===== config.mk =====
export PLATFORM = ihp-sg13g2
export DESIGN_NAME = control_sequencer_flat
export DESIGN_NICKNAME = d
export VERILOG_FILES = /design/src/rtl/control_sequencer_pkg.sv /design/src/rtl/control_sequencer_if.sv /design/src/rtl/control_sequencer_decode.sv /design/src/rtl/control_sequencer.sv /design/src/flat_wrapper.sv
export SDC_FILE = /design/constraint.sdc
export NUM_CORES = 1
export LEC_CHECK = 0
export ABC_AREA = 1
export ABC_CLOCK_PERIOD_IN_PS = 900
export BUFFER_PORTS_ARGS = -buffer_cell sg13g2_buf_2
export CAP_MARGIN = 20
export CORE_AREA = 20 20 83 86
export DETAILED_ROUTE_END_ITERATION = 10
export DIE_AREA = 0 0 103 106
export SLEW_MARGIN = 20
export SYNTH_ARGS = -nofsm -noshare
export SYNTH_HDL_FRONTEND = slang
export SYNTH_SLANG_ARGS = --single-unit

===== constraint.sdc =====
create_clock -name Clock -period 0.9 [get_ports Clock]
set_input_delay 0.135 -clock Clock [delete_from_list [all_inputs] [get_ports Clock]]
set_output_delay 0.135 -clock Clock [all_outputs]
set_load 0.005 [all_outputs]

===== src/rtl/control_sequencer_pkg.sv =====
// Shared types and codes for the hardwired fetch/execute sequencer.
// Holds the state enum, opcodes, FunSel/select/mux codes, ALU map and IDLE word.
package corg_ctrl_pkg;

    localparam int IR_W = 16;
    localparam int OP_W = 4;

    typedef enum logic [2:0] {
        S_IDLE     = 3'd0,
        S_INIT     = 3'd1,
        S_FETCH_L  = 3'd2,
        S_FETCH_H  = 3'd3,
        S_EXEC     = 3'd4,
        S_HALT     = 3'd5,
        S_HALT_ILL = 3'd6
    } seq_state_e;

    localparam logic [OP_W-1:0] OP_LSR = 4'h7;
    localparam logic [OP_W-1:0] OP_LD  = 4'h8;
    localparam logic [OP_W-1:0] OP_ST  = 4'h9;
    localparam logic [OP_W-1:0] OP_MVA = 4'hA;
    localparam logic [OP_W-1:0] OP_BRA = 4'hB;
    localparam logic [OP_W-1:0] OP_BEQ = 4'hC;
    localparam logic [OP_W-1:0] OP_BNE = 4'hD;
    localparam logic [OP_W-1:0] OP_ILL = 4'hE;
    localparam logic [OP_W-1:0] OP_HLT = 4'hF;

    localparam logic [1:0] FS_INC  = 2'b01;
    localparam logic [1:0] FS_LOAD = 2'b10;
    localparam logic [1:0] FS_CLR  = 2'b11;

    localparam logic [1:0] ARF_PC = 2'b00;
    localparam logic [1:0] ARF_AR = 2'b01;

    localparam logic [1:0] MUX_ALU = 2'b00;
    localparam logic [1:0] MUX_MEM = 2'b01;
    localparam logic [1:0] MUX_IMM = 2'b10;

    localparam logic [3:0] SEL_PC = 4'b1000;
    localparam logic [3:0] SEL_AR = 4'b0100;

    localparam logic [3:0] ALU_PASS_A = 4'h0;

    typedef struct packed {
        logic [2:0] rf_out_a_sel;
        logic [2:0] rf_out_b_sel;
        logic [1:0] rf_fun_sel;
        logic [3:0] rf_r_sel;
        logic [3:0] rf_t_sel;
        logic [3:0] alu_fun_sel;
        logic [1:0] arf_out_c_sel;
        logic [1:0] arf_out_d_sel;
        logic [1:0] arf_fun_sel;
        logic [3:0] arf_reg_sel;
        logic       ir_lh;
        logic       ir_enable;
        logic [1:0] ir_fun_sel;
        logic       mem_wr;
        logic       mem_cs;
        logic [1:0] mux_a_sel;
        logic [1:0] mux_b_sel;
        logic       mux_c_sel;
    } ctrl_word_t;

    // Everything quiet; memory chip select is active-low.
    function automatic ctrl_word_t idle_word();
        ctrl_word_t w;
        w = '0;
        w.mem_cs = 1'b1;
        return w;
    endfunction

    // Opcodes 0..7 -> ALU_System function codes.
    function automatic logic [3:0] alu_map(input logic [OP_W-1:0] op);
        logic [3:0] f;
        unique case (op[2:0])
            3'd0: f = 4'h7;
            3'd1: f = 4'h8;
            3'd2: f = 4'h9;
            3'd3: f = 4'h2;
            3'd4: f = 4'h4;
            3'd5: f = 4'h6;
            3'd6: f = 4'hB;
            default: f = 4'hC;
        endcase
        return f;
    endfunction

    // Register index 0 (R1) maps to the MSB of the select.
    function automatic logic [3:0] onehot(input logic [1:0] r);
        return 4'b1000 >> r;
    endfunction

endpackage


===== src/rtl/control_sequencer_if.sv =====
// Control bus between the sequencer (master) and ALU_System (slave).
// Carries IROut/ALUOutFlag back to the sequencer and every control field out.
interface control_sequencer_if;
    import corg_ctrl_pkg::*;

    logic [IR_W-1:0] IROut;
    logic [3:0]      ALUOutFlag;
    logic [2:0]      RF_OutASel;
    logic [2:0]      RF_OutBSel;
    logic [1:0]      RF_FunSel;
    logic [3:0]      RF_RSel;
    logic [3:0]      RF_TSel;
    logic [3:0]      ALU_FunSel;
    logic [1:0]      ARF_OutCSel;
    logic [1:0]      ARF_OutDSel;
    logic [1:0]      ARF_FunSel;
    logic [3:0]      ARF_RegSel;
    logic            IR_LH;
    logic            IR_Enable;
    logic [1:0]      IR_Funsel;
    logic            Mem_WR;
    logic            Mem_CS;
    logic [1:0]      MuxASel;
    logic [1:0]      MuxBSel;
    logic            MuxCSel;

    modport master (
        input  IROut, ALUOutFlag,
        output RF_OutASel, RF_OutBSel, RF_FunSel, RF_RSel, RF_TSel,
        output ALU_FunSel, ARF_OutCSel, ARF_OutDSel, ARF_FunSel,
        output ARF_RegSel, IR_LH, IR_Enable, IR_Funsel, Mem_WR,
        output Mem_CS, MuxASel, MuxBSel, MuxCSel
    );

    modport slave (
        output IROut, ALUOutFlag,
        input  RF_OutASel, RF_OutBSel, RF_FunSel, RF_RSel, RF_TSel,
        input  ALU_FunSel, ARF_OutCSel, ARF_OutDSel, ARF_FunSel,
        input  ARF_RegSel, IR_LH, IR_Enable, IR_Funsel, Mem_WR,
        input  Mem_CS, MuxASel, MuxBSel, MuxCSel
    );

endinterface


===== src/rtl/control_sequencer_decode.sv =====
// Pure combinational decoder: state + IR + zero flag -> control word.
// Ports: state, ir (IROut), flag_z (ALUOutFlag Z), cw (control word out).
module ctrl_decode
    import corg_ctrl_pkg::*;
(
    input  seq_state_e      state,
    input  logic [IR_W-1:0] ir,
    input  logic            flag_z,
    output ctrl_word_t      cw
);

    logic [OP_W-1:0] op;
    logic [1:0]      rd;
    logic [1:0]      rs1;
    logic [1:0]      rs2;

    assign op  = ir[15:12];
    assign rd  = ir[11:10];
    assign rs1 = ir[9:8];
    assign rs2 = ir[7:6];

    always_comb begin
        cw = idle_word();
        unique case (state)
            S_INIT: begin
                cw.arf_fun_sel = FS_CLR;
                cw.arf_reg_sel = 4'b1111;
                cw.rf_fun_sel  = FS_CLR;
                cw.rf_r_sel    = 4'b1111;
                cw.rf_t_sel    = 4'b1111;
            end
            S_FETCH_L, S_FETCH_H: begin
                cw.arf_out_d_sel = ARF_PC;
                cw.mem_cs        = 1'b0;
                cw.ir_enable     = 1'b1;
                cw.ir_fun_sel    = FS_LOAD;
                cw.ir_lh         = (state == S_FETCH_H);
                cw.arf_fun_sel   = FS_INC;
                cw.arf_reg_sel   = SEL_PC;
            end
            S_EXEC: begin
                unique case (1'b1)
                    (op <= OP_LSR): begin
                        cw.rf_out_a_sel = {1'b0, rs1};
                        cw.rf_out_b_sel = {1'b0, rs2};
                        cw.alu_fun_sel  = alu_map(op);
                        cw.mux_a_sel    = MUX_ALU;
                        cw.rf_fun_sel   = FS_LOAD;
                        cw.rf_r_sel     = onehot(rd);
                    end
                    (op == OP_LD): begin
                        cw.arf_out_d_sel = ARF_AR;
                        cw.mem_cs        = 1'b0;
                        cw.mux_a_sel     = MUX_MEM;
                        cw.rf_fun_sel    = FS_LOAD;
                        cw.rf_r_sel      = onehot(rd);
                    end
                    (op == OP_ST): begin
                        cw.rf_out_a_sel  = {1'b0, rs1};
                        cw.alu_fun_sel   = ALU_PASS_A;
                        cw.arf_out_d_sel = ARF_AR;
                        cw.mem_cs        = 1'b0;
                        cw.mem_wr        = 1'b1;
                    end
                    (op == OP_MVA): begin
                        cw.mux_b_sel   = MUX_IMM;
                        cw.arf_fun_sel = FS_LOAD;
                        cw.arf_reg_sel = SEL_AR;
                    end
                    ((op == OP_BRA) ||
                     (op == OP_BEQ && flag_z) ||
                     (op == OP_BNE && !flag_z)): begin
                        cw.mux_b_sel   = MUX_IMM;
                        cw.arf_fun_sel = FS_LOAD;
                        cw.arf_reg_sel = SEL_PC;
                    end
                    default: cw = idle_word();
                endcase
            end
            default: cw = idle_word();
        endcase
    end

endmodule


===== src/rtl/control_sequencer.sv =====
// Hardwired fetch/execute sequencer for ALU_System; holds the state register.
// Ports: Clock, Reset (async low), Start, bus (master), SeqT, Halted, IllegalOp.
module control_sequencer
    import corg_ctrl_pkg::*;
(
    input  logic                Clock,
    input  logic                Reset,
    input  logic                Start,
    control_sequencer_if.master bus,
    output logic [2:0]          SeqT,
    output logic                Halted,
    output logic                IllegalOp
);

    seq_state_e      state_q;
    seq_state_e      state_d;
    ctrl_word_t      cw;
    logic [OP_W-1:0] op;
    logic            unused_flags;

    assign op           = bus.IROut[15:12];
    assign unused_flags = ^bus.ALUOutFlag[2:0];

    always_ff @(posedge Clock or negedge Reset) begin
        if (!Reset) state_q <= S_IDLE;
        else        state_q <= state_d;
    end

    // The illegal-opcode halt is its own state, so IllegalOp needs no extra flop.
    always_comb begin
        state_d = state_q;
        unique case (state_q)
            S_IDLE, S_HALT, S_HALT_ILL:
                if (Start) state_d = S_INIT;
            S_INIT:    state_d = S_FETCH_L;
            S_FETCH_L: state_d = S_FETCH_H;
            S_FETCH_H: state_d = S_EXEC;
            S_EXEC: begin
                unique case (1'b1)
                    (op == OP_HLT): state_d = S_HALT;
                    (op == OP_ILL): state_d = S_HALT_ILL;
                    default:        state_d = S_FETCH_L;
                endcase
            end
            default: state_d = S_IDLE;
        endcase
    end

    ctrl_decode u_decode (
        .state  (state_q),
        .ir     (bus.IROut),
        .flag_z (bus.ALUOutFlag[3]),
        .cw     (cw)
    );

    always_comb begin
        bus.RF_OutASel  = cw.rf_out_a_sel;
        bus.RF_OutBSel  = cw.rf_out_b_sel;
        bus.RF_FunSel   = cw.rf_fun_sel;
        bus.RF_RSel     = cw.rf_r_sel;
        bus.RF_TSel     = cw.rf_t_sel;
        bus.ALU_FunSel  = cw.alu_fun_sel;
        bus.ARF_OutCSel = cw.arf_out_c_sel;
        bus.ARF_OutDSel = cw.arf_out_d_sel;
        bus.ARF_FunSel  = cw.arf_fun_sel;
        bus.ARF_RegSel  = cw.arf_reg_sel;
        bus.IR_LH       = cw.ir_lh;
        bus.IR_Enable   = cw.ir_enable;
        bus.IR_Funsel   = cw.ir_fun_sel;
        bus.Mem_WR      = cw.mem_wr;
        bus.Mem_CS      = cw.mem_cs;
        bus.MuxASel     = cw.mux_a_sel;
        bus.MuxBSel     = cw.mux_b_sel;
        bus.MuxCSel     = cw.mux_c_sel;
        SeqT            = state_q;
        Halted          = (state_q == S_HALT) || (state_q == S_HALT_ILL);
        IllegalOp       = (state_q == S_HALT_ILL);
    end

endmodule


===== src/flat_wrapper.sv =====
// flat-port wrapper written by rule: the top's interface ports become plain ports
module control_sequencer_flat import corg_ctrl_pkg::*;
  (Clock, Reset, Start, SeqT, Halted, IllegalOp, bus_IROut, bus_ALUOutFlag, bus_RF_OutASel, bus_RF_OutBSel, bus_RF_FunSel, bus_RF_RSel, bus_RF_TSel, bus_ALU_FunSel, bus_ARF_OutCSel, bus_ARF_OutDSel, bus_ARF_FunSel, bus_ARF_RegSel, bus_IR_LH, bus_IR_Enable, bus_IR_Funsel, bus_Mem_WR, bus_Mem_CS, bus_MuxASel, bus_MuxBSel, bus_MuxCSel);
  control_sequencer_if bus_i ();
  input  logic Clock;
  input  logic Reset;
  input  logic Start;
  output logic [2:0] SeqT;
  output logic Halted;
  output logic IllegalOp;
  input wire logic [$bits(bus_i.IROut)-1:0] bus_IROut;
  input wire logic [$bits(bus_i.ALUOutFlag)-1:0] bus_ALUOutFlag;
  output wire logic [$bits(bus_i.RF_OutASel)-1:0] bus_RF_OutASel;
  output wire logic [$bits(bus_i.RF_OutBSel)-1:0] bus_RF_OutBSel;
  output wire logic [$bits(bus_i.RF_FunSel)-1:0] bus_RF_FunSel;
  output wire logic [$bits(bus_i.RF_RSel)-1:0] bus_RF_RSel;
  output wire logic [$bits(bus_i.RF_TSel)-1:0] bus_RF_TSel;
  output wire logic [$bits(bus_i.ALU_FunSel)-1:0] bus_ALU_FunSel;
  output wire logic [$bits(bus_i.ARF_OutCSel)-1:0] bus_ARF_OutCSel;
  output wire logic [$bits(bus_i.ARF_OutDSel)-1:0] bus_ARF_OutDSel;
  output wire logic [$bits(bus_i.ARF_FunSel)-1:0] bus_ARF_FunSel;
  output wire logic [$bits(bus_i.ARF_RegSel)-1:0] bus_ARF_RegSel;
  output wire logic [$bits(bus_i.IR_LH)-1:0] bus_IR_LH;
  output wire logic [$bits(bus_i.IR_Enable)-1:0] bus_IR_Enable;
  output wire logic [$bits(bus_i.IR_Funsel)-1:0] bus_IR_Funsel;
  output wire logic [$bits(bus_i.Mem_WR)-1:0] bus_Mem_WR;
  output wire logic [$bits(bus_i.Mem_CS)-1:0] bus_Mem_CS;
  output wire logic [$bits(bus_i.MuxASel)-1:0] bus_MuxASel;
  output wire logic [$bits(bus_i.MuxBSel)-1:0] bus_MuxBSel;
  output wire logic [$bits(bus_i.MuxCSel)-1:0] bus_MuxCSel;
  assign bus_i.IROut = bus_IROut;
  assign bus_i.ALUOutFlag = bus_ALUOutFlag;
  assign bus_RF_OutASel = bus_i.RF_OutASel;
  assign bus_RF_OutBSel = bus_i.RF_OutBSel;
  assign bus_RF_FunSel = bus_i.RF_FunSel;
  assign bus_RF_RSel = bus_i.RF_RSel;
  assign bus_RF_TSel = bus_i.RF_TSel;
  assign bus_ALU_FunSel = bus_i.ALU_FunSel;
  assign bus_ARF_OutCSel = bus_i.ARF_OutCSel;
  assign bus_ARF_OutDSel = bus_i.ARF_OutDSel;
  assign bus_ARF_FunSel = bus_i.ARF_FunSel;
  assign bus_ARF_RegSel = bus_i.ARF_RegSel;
  assign bus_IR_LH = bus_i.IR_LH;
  assign bus_IR_Enable = bus_i.IR_Enable;
  assign bus_IR_Funsel = bus_i.IR_Funsel;
  assign bus_Mem_WR = bus_i.Mem_WR;
  assign bus_Mem_CS = bus_i.Mem_CS;
  assign bus_MuxASel = bus_i.MuxASel;
  assign bus_MuxBSel = bus_i.MuxBSel;
  assign bus_MuxCSel = bus_i.MuxCSel;
  control_sequencer u_core (.Clock(Clock), .Reset(Reset), .Start(Start), .bus(bus_i), .SeqT(SeqT), .Halted(Halted), .IllegalOp(IllegalOp));
endmodule

==> impl_metrics.json, run 1 <==
{
  "ys_seq_elements": 3,
  "clock_path_buffers": 2,
  "antenna_left": 0,
  "startpoint_type": "flip-flop",
  "cp-end-kind": "output port",
  "rows": 16,
  "dr_wl_metal4_um": 62,
  "tightest_slew_ps": 224,
  "ys.flop_type": "dfrbpq_1",
  "die_area_um2": 10900,
  "criticalPathCategory": "reg2out",
  "arrival_ps": 910,
  "p_leak_nw": 123,
  "overflow": 0,
  "timing_hold_violations_final": 0,
  "tapCellCount": 0,
  "clock_latency_ps": 130,
  "grt_pass1_vias": 923,
  "n_antenna_cell": 0,
  "ys_seq_area_frac": 0.142,
  "crit_chain": "inv_4, nor3_2, buf_2, nand2_2, nor2_2, nor2_2, nand2_2, buf_2",
  "grt_setup_unrepaired": "yes",
  "num_io_pins": 69,
  "netlist_top_cells_area": "nor2_1 (16%), dfrbpq_1 (14%), nand2_1 (13%)",
  "slew_viol_final": 0,
  "cp_max_fo": 3,
  "vias": 904,
  "drv_fanout": 0,
  "antenna_found_initial": 0,
  "syn_area_um2": 1040,
  "grt_pass1_wl_um": 6140,
  "ir_drop_uv": 4840,
  "path_clk_slew_ps": 30,
  "drive_gt1_frac": 0.515,
  "numCtsBuffers": 3,
  "failed_checks": "setup timing",
  "status": "finished with violations",
  "start_util": 0.275,
  "grt_usage": 0.0521,
  "cts_sinks": 3,
  "synth_common_cells": "nor2_1 (23), inv_1 (20), nand2_1 (19), buf_1 (16), a21oi_1 (8)",
  "via_per_inst": 4.57,
  "yosys_warnings": 1,
  "cp_slowest_stage_delay_ps": 210,
  "timing.final.ws_setup_ps": -149,
  "postLayoutCoreUtil": 0.530,
  "cts_root_buf": "buf_2",
  "layout.nets": 222,
  "fmax_ghz": 0.953,
  "metal3WireLength_um": 1620,
  "maxCapViolCount": 0,
  "finalSetupViolCount": 32,
  "highest_layer": "Metal4",
  "die_x_um": 103,
  "die_height_um": 106,
  "synth_top_cell_area_share": 0.161,
  "min_period_over_period": 1.17,
  "core_um2": 3770,
  "wl_per_cell_um": 21.2,
  "holdBufCountCts": 0,
  "crit_required_ps": 760,
  "area_growth_pct": 92.8,
  "nFillCells": 248,
  "htree_levels": 1,
  "place.gp.congestion": 0.564,
  "reg2reg_slack_ps": -70,
  "drt-metal2-wl_um": 2510,
  "avgSynthCellArea_um2": 8.95,
  "p_total_mw": 2.18,
  "crit_slowest_cell": "dfrbpq_2",
  "drtIter0Drc": 53,
  "slew_headroom": 0.911,
  "skew_ps": 0.781,
  "yosysMostFrequentCell": "nor2_1",
  "pre_cts_ws_ps": -40.8,
  "synth_cell_types": 19,
  "synthCells": 116,
  "port_buffers": 50,
  "grt_max_degree": 8,
  "remaining_drc_errors": 0,
  "hpwlAfterDp_um": 3230,
  "power.density_nw_per_um2": 1090,
  "firstDrtPassIters": 4,
  "synth_top_cell_by_area": "nor2_1",
  "hold_class": "in2async",
  "tritoncts": "done",
  "drt-total-wl_um": 4190,
  "period_minus_slack_ps": 1050,
  "largest_register_ffs": 3
}
## what timing repair did
action                     4_1_cts  5_1_grt
setup endpoints to repair       34       37
setup buffers                   10        9
gates cloned                     0        0
pin swaps                        7        5
gates resized for setup         23       26
## layer usage
metal,vias to the layer above,global-route usage
Metal3,19,0.0727
Metal2,396,0.147
Metal4,0,0
Metal5,-,0
Metal1,489,-
## final cells by class
| cell class | count | area, um2 | area share |
|---|---|---|---|
| repair buffers | 86 | 885 | 0.442 |
| multi-input cells | 74 | 738 | 0.369 |
| inverters | 22 | 127 | 0.0635 |
| tie cells | 9 | 65.3 | 0.0326 |
| clock buffers | 3 | 27.2 | 0.0136 |
| clock inverters | 1 | 5.44 | 0.00272 |
| flip-flops and latches | 3 | 152 | 0.0762 |
## final timing paths
check / start / end / cells after the start
max: u_core.SeqT[2] / bus_ARF_RegSel[3] / 8
min: Reset / u_core.SeqT[2] / 1
max reg2reg: u_core.SeqT[2] / u_core.SeqT[2] / 9
min reg2reg: u_core.SeqT[0] / u_core.SeqT[0] / 4
max in group asynchronous: Reset / u_core.SeqT[0] / 1
min in group Clock: Start / u_core.SeqT[1] / 4
## cells in the final DEF (no fill, tap or decap), drive strengths merged
cell | Yosys | routed
tielo | 1 | 9
nor2 | 25 | 25
nand2 | 22 | 22
nand3 | 2 | 2
inv | 22 | 23
nand3b | 1 | 1
dfrbpq | 3 | 3
nand2b | 1 | 1
a21oi | 8 | 8
nor3 | 9 | 9
xnor2 | 2 | 2
nor2b | 3 | 3
o21ai | 1 | 1
buf | 16 | 89
## power breakdown
part | switching [mW] | internal (mW)
Sequential | 0.0577 | 0.285
Clock | 0.0434 | 0.0683
Combinational | 0.756 | 0.973
## stage by stage
stage | TNS (ps) | instance area [um2] | hold slack (ps) | cells
after detailed placement | -54.8 | 1590 | 324 | 179
after global placement | 0 | 1590 | 320 | 179
after floorplan | 0 | 1100 | 232 | 124
after CTS | -2690 | 1860 | 183 | 193
final | -2880 | 2000 | 185 | 198
after global routing | -5260 | 2000 | 176 | 198
## cell families (layout without fill, tap and decap cells)
logic type	Yosys count	in the layout	share of synthesized area
buffers and inverters	38	112	0.234
flip-flops	3	3	0.142
other	1	9	0.00699
XOR/XNOR	2	2	0.0280
AO/OA/AOI/OAI	9	9	0.0787
AND/OR/NAND/NOR	63	63	0.510
## critical path: cells and delay by family (launching register included)
family	cells	cell delay [ps]
and+or+nand+nor	5	340
DFF	1	210
buffers and inverters	3	230
Power figures use the tool's default switching activity.
==> inputs of run 2 (changes only) <==
==> constraint.sdc (replaced) <==
create_clock -name Clock -period 0.9 [get_ports Clock]
set_input_delay 0.18 -clock Clock [delete_from_list [all_inputs] [get_ports Clock]]
set_output_delay 0.18 -clock Clock [all_outputs]
set_load 0.005 [all_outputs]
==> impl_metrics.json, run 2 (synthesized netlist as in run 1, its figures left out) <==
{
  "pre_cts_ws_ps": -118,
  "drive_gt1_frac": 0.484,
  "start_util": 0.275,
  "slew_headroom": 0.942,
  "failed_checks": "setup timing",
  "use_metal2": 0.160,
  "vias": 990,
  "tritoncts": "done",
  "via_per_inst": 4.44,
  "rows": 16,
  "r2r-end": "u_core.SeqT[0]",
  "grt_pass1_vias": 967,
  "antenna_found_initial": 0,
  "finalSetupViolCount": 37,
  "startpoint_type": "flip-flop",
  "grt_pass1_wl_um": 6600,
  "largest_register_ffs": 3,
  "cp_common_cell": "buf_2",
  "cts_root_buf": "buf_2",
  "criticalPathCategory": "reg2out",
  "power.density_nw_per_um2": 1080,
  "cts_sinks": 3,
  "tightest_slew_ps": 146,
  "reg2reg_slack_ps": -100,
  "min_period_over_period": 1.28,
  "clock_latency_ps": 150,
  "fmax_ghz": 0.866,
  "n_antenna_cell": 0,
  "nFillCells": 241,
  "wl_per_cell_um": 20.4,
  "grt_use_metal3": 0.0757,
  "antenna_left": 0,
  "ir_drop_uv": 14500,
  "final-instance-count-excl-fill": 223,
  "numCtsBuffers": 3,
  "place.gp.congestion": 0.567,
  "layout_common_cells": "buf_2 (60), buf_1 (46), inv_1 (19)",
  "crit_slowest_cell": "dfrbpq_2",
  "path_clk_slew_ps": 40,
  "crit_chain": "buf_8, nor3_2, buf_2, a21oi_1, nor2_2, buf_2",
  "period_minus_slack_ps": 1150,
  "drt-total-wl_um": 4540,
  "metal3WireLength_um": 1680,
  "core_um2": 3770,
  "hold_class": "in2async",
  "dp.cells": 193,
  "busiest_layer": "Metal2",
  "die_x_um": 103,
  "cp_max_fo": 5,
  "die_area_um2": 10900,
  "num_io_pins": 69,
  "reg2reg_depth": 9,
  "area_growth_pct": 112,
  "die_height_um": 106,
  "arrival_ps": 970,
  "cp_slowest_stage_delay_ps": 210,
  "htree_levels": 1,
  "r2r_start": "u_core.SeqT[0]",
  "grt_max_degree": 6,
  "p_total_mw": 2.39,
  "tapCellCount": 0,
  "clock_path_buffers": 2,
  "final_common_cell": "buf_2",
  "hpwlAfterDp_um": 3410,
  "holdBufCountCts": 0,
  "drv_fanout": 0,
  "slew_viol_final": 0,
  "drtIter0Drc": 73,
  "timing.final.ws_setup_ps": -255,
  "remaining_drc_errors": 0,
  "skew_ps": 8.77,
  "crit_required_ps": 720,
  "overflow": 0,
  "grt_setup_unrepaired": "yes",
  "maxCapViolCount": 0,
  "p_leak_nw": 111,
  "dr_wl_metal4_um": 144,
  "layout.nets": 247,
  "status": "finished with violations",
  "grt_usage": 0.0556,
  "firstDrtPassIters": 4,
  "port_buffers": 50,
  "cp-end-kind": "output port",
  "drt-metal2-wl_um": 2720,
  "timing_hold_violations_final": 0,
  "use_metal4": 0
}
==> run 2: cell count changes in the layout (fill, tap and decap cells not counted), sizes merged <==
| cell | delta |
|---|---|
| buf | +25 |
==> run 2: metal layers <==
metal / vias up / share of wire
Metal5: - / 0
Metal4: 0 / 0.032
Metal3: 28 / 0.37
Metal2: 422 / 0.60
Metal1: 540 / -
==> run 2: area by class of cell <==
class	instances	area [um2]	share of cell area
tie cells	9	65.3	0.0296
inverters	22	142	0.0642
multi-input cells	74	751	0.341
flip-flops and latches	3	152	0.0691
clock buffers	3	27.2	0.0123
repair buffers	111	1060	0.481
clock inverters	1	5.44	0.00247
==> run 2: worst max-delay path: cells and delay by family, from the launching register on <==
family | cells | cell delay, ps
AO/OA/AOI/OAI | 1 | 70
AND/OR/NAND/NOR | 2 | 240
buffers and inverters | 3 | 330
flip-flops | 1 | 210
==> run 2: metrics by stage <==
step / hold WS, ps / cell area [um2] / setup TNS (ps) / utilization
6_report: 219 / 2200 / -6140 / 0.584
5_1_grt: 217 / 2200 / -8540 / 0.584
4_1_cts: 224 / 2000 / -5060 / 0.529
3_5_place_dp: 368 / 1690 / -1300 / 0.449
3_3_place_gp: 363 / 1690 / -756 / 0.449
2_1_floorplan: 277 / 1100 / -51.4 / -
==> run 2: how the worst max path moves through the flow <==
stage | from | to | slack, ps | depth (start not counted)
2_1_floorplan | u_core.SeqT[0] | bus_RF_RSel[0] | -10 | 6
4_1_cts | u_core.SeqT[0] | bus_RF_RSel[0] | -230 | 7
3_3_place_gp | bus_IROut[13] | bus_MuxBSel[1] | -60 | 9
6_report | u_core.SeqT[1] | bus_RF_RSel[2] | -250 | 6
5_1_grt | u_core.SeqT[2] | bus_MuxBSel[1] | -320 | 8
3_5_place_dp | u_core.SeqT[1] | bus_RF_RSel[2] | -120 | 7
==> run 2: power by group <==
part | switching [mW] | internal (mW)
logic | 0.844 | 1.08
clock network | 0.0528 | 0.0685
registers | 0.0594 | 0.285
total | 0.956 | 1.43
==> run 2: repair_timing <==
| action | 4_1_cts | 5_1_grt |
|---|---|---|
| cloned | 0 | 0 |
| resized for setup | 27 | 24 |
| pin swaps | 9 | 10 |
| setup endpoints to repair | 34 | 37 |
| setup buffers | 15 | 15 |
==> inputs of run 3 (changes only) <==
--- a/config.mk
+++ b/config.mk
@@ -5,7 +5,6 @@
 export SDC_FILE = /design/constraint.sdc
 export NUM_CORES = 1
 export LEC_CHECK = 0
-export ABC_AREA = 1
 export ABC_CLOCK_PERIOD_IN_PS = 900
 export BUFFER_PORTS_ARGS = -buffer_cell sg13g2_buf_2
 export CAP_MARGIN = 20
==> impl_metrics.json, run 3 <==
{
  "synth_comb_area_leader": "simple AND/OR/NAND/NOR gates",
  "synth.area.mux_share": 0,
  "area_growth_pct": 66.6,
  "wl_per_cell_um": 21.7,
  "rows": 16,
  "die_height_um": 106,
  "finalSetupViolCount": 33,
  "start_util": 0.304,
  "yosysMostFrequentCell": "buf_1",
  "tapCellCount": 0,
  "ys_seq_area_frac": 0.128,
  "grt_max_degree": 9,
  "largest_register_ffs": 3,
  "failed_checks": "setup timing",
  "timing.critical_path.from": "u_core.SeqT[0]",
  "hold_class": "in2async",
  "n_antenna_cell": 0,
  "synth_common_cells": "buf_1 (18), inv_1 (11), nor2_1 (9), o21ai_1 (8), nor2b_1 (7)",
  "p_leak_nw": 132,
  "core_um2": 3770,
  "firstDrtPassIters": 4,
  "ir_drop_uv": 6820,
  "grt_pass1_vias": 895,
  "grt_usage": 0.0491,
  "timing.final.ws_setup_ps": -138,
  "final_area_um2": 1910,
  "status": "finished with violations",
  "skew_ps": 0.498,
  "grt_setup_unrepaired": "yes",
  "place_area_um2": 1600,
  "synth_compound_area_frac": 0.0886,
  "syn_area_um2": 1150,
  "cp_max_fo": 4,
  "overflow": 0,
  "cts_root_buf": "buf_2",
  "synthXorXnorAreaFrac": 0.0633,
  "vias": 817,
  "timing_hold_violations_final": 0,
  "startpoint_type": "flip-flop",
  "antenna_left": 0,
  "maxCapViolCount": 0,
  "slew_headroom": 0.931,
  "tightest_slew_ps": 173,
  "r2r_start": "u_core.SeqT[0]",
  "drive_gt1_frac": 0.489,
  "synth_top_cell_by_area": "dfrbpq_1",
  "synth_cell_types": 27,
  "remaining_drc_errors": 0,
  "die_x_um": 103,
  "synthCells": 106,
  "drt-total-wl_um": 3810,
  "layout_common_cells": "buf_2 (54), buf_1 (20), inv_1 (11)",
  "port_buffers": 50,
  "place.gp.congestion": 0.595,
  "power.density_nw_per_um2": 1040,
  "cts_sinks": 3,
  "clock_latency_ps": 140,
  "netlist_top_cells_area": "dfrbpq_1 (13%), buf_1 (11%), o21ai_1 (6.3%)",
  "whs_ps": 224,
  "num_io_pins": 69,
  "die_area_um2": 10900,
  "layout.nets": 200,
  "holdBufCountCts": 0,
  "drv_fanout": 0,
  "path_clk_slew_ps": 30,
  "fmax_ghz": 0.963,
  "ys.flop_type": "dfrbpq_1",
  "numCtsBuffers": 3,
  "slew_viol_final": 0,
  "final_common_cell": "buf_2",
  "arrival_ps": 860,
  "via_per_inst": 4.64,
  "yosys_warnings": 1,
  "drtIter0Drc": 32,
  "synthSimpleGateAreaFrac": 0.441,
  "antenna_found_initial": 0,
  "tritoncts": "done",
  "period_minus_slack_ps": 1040,
  "avgSynthCellArea_um2": 10.8,
  "clock_path_buffers": 2,
  "cp-end-kind": "output port",
  "ys_seq_elements": 3,
  "min_period_over_period": 1.15,
  "crit_required_ps": 720,
  "htree_levels": 1,
  "synth_top_cell_area_share": 0.128,
  "grt_pass1_wl_um": 5770,
  "criticalPathCategory": "reg2out",
  "hpwlAfterDp_um": 3150
}
==> run 3: cell types whose count changed after synthesis, moves of 3 or more <==
cell | before | now
nor2b_1 | 3 | 7
and2_1 | 0 | 4
nand2_2 | 3 | 0
inv_1 | 20 | 11
a21oi_1 | 8 | 2
nand2_1 | 19 | 5
o21ai_1 | 1 | 8
nor2_1 | 23 | 9
nand4_1 | 0 | 6
==> run 3: critical path, cell delays in order, from the launching register on <==
cell	delay, ps
dfrbpq_2	200
nor2_2	90
buf_2	110
nand4_1	120
o21ai_1	110
buf_2	100
==> run 3: area by class of cell <==
type | instances | area (um2)
Clock buffer | 3 | 27.2
Clock inverter | 1 | 5.44
Sequential cell | 3 | 152
Inverter | 11 | 88.9
Multi-Input combinational cell | 68 | 728
Fill cell | 233 | 1860
Tie cell | 9 | 65.3
Timing Repair Buffer | 81 | 844
==> run 3: path summary, 6_finish.rpt <==
kind / to / slack [ps] / depth (start not counted)
worst max-delay path: bus_RF_RSel[2] / -140 / 5
worst min-delay path: u_core.SeqT[0] / 220 / 1
worst max register to register: u_core.SeqT[1] / 60 / 7
worst min register to register: u_core.SeqT[1] / 470 / 4
max in group asynchronous: u_core.SeqT[1] / 660 / 1
min in group Clock: u_core.SeqT[2] / 310 / 3
==> run 3: metrics by stage <==
step / setup WS [ps] / TNS [ps] / power [mW] / utilization / std cells
after global placement: -42.9 / -282 / 1.39 / 0.424 / 163
after global routing: -207 / -4680 / 2.14 / 0.506 / 176
after floorplan: 8.06 / 0 / 0.964 / - / 114
after detailed placement: -46.8 / -338 / 1.41 / 0.424 / 163
final: -138 / -2560 / 1.99 / 0.506 / 176
after CTS: -145 / -3050 / 1.91 / 0.494 / 178
==> run 3: where the power goes <==
| group | internal (mW) | total [mW] | switching [mW] |
|---|---|---|---|
| registers | 0.277 | 0.321 | 0.0437 |
| clock network | 0.0683 | 0.114 | 0.0459 |
| logic | 0.905 | 1.55 | 0.648 |
| total | 1.25 | 1.99 | 0.738 |
==> run 3: repair_timing <==
action                                  in CTS  in global routing
setup buffers                               11                  1
endpoints found under the setup margin      32                 35
pin swaps                                   19                  6
resized for setup                           20                 12
==> run 3: routing by layer <==
layer | GRT usage | vias to the layer above | wire length, um
Metal1 | - | 460 | -
Metal3 | 0.0793 | 10 | 1750
Metal2 | 0.124 | 347 | 2020
Metal5 | 0 | - | 0
Metal4 | 0 | 0 | 44
==> run 3: cell families after synthesis <==
kind of cell    after synthesis
compound gates               11
flops                         3
buf+inv                      34
xor+xnor                      5
other cells                   1
simple gates                 52
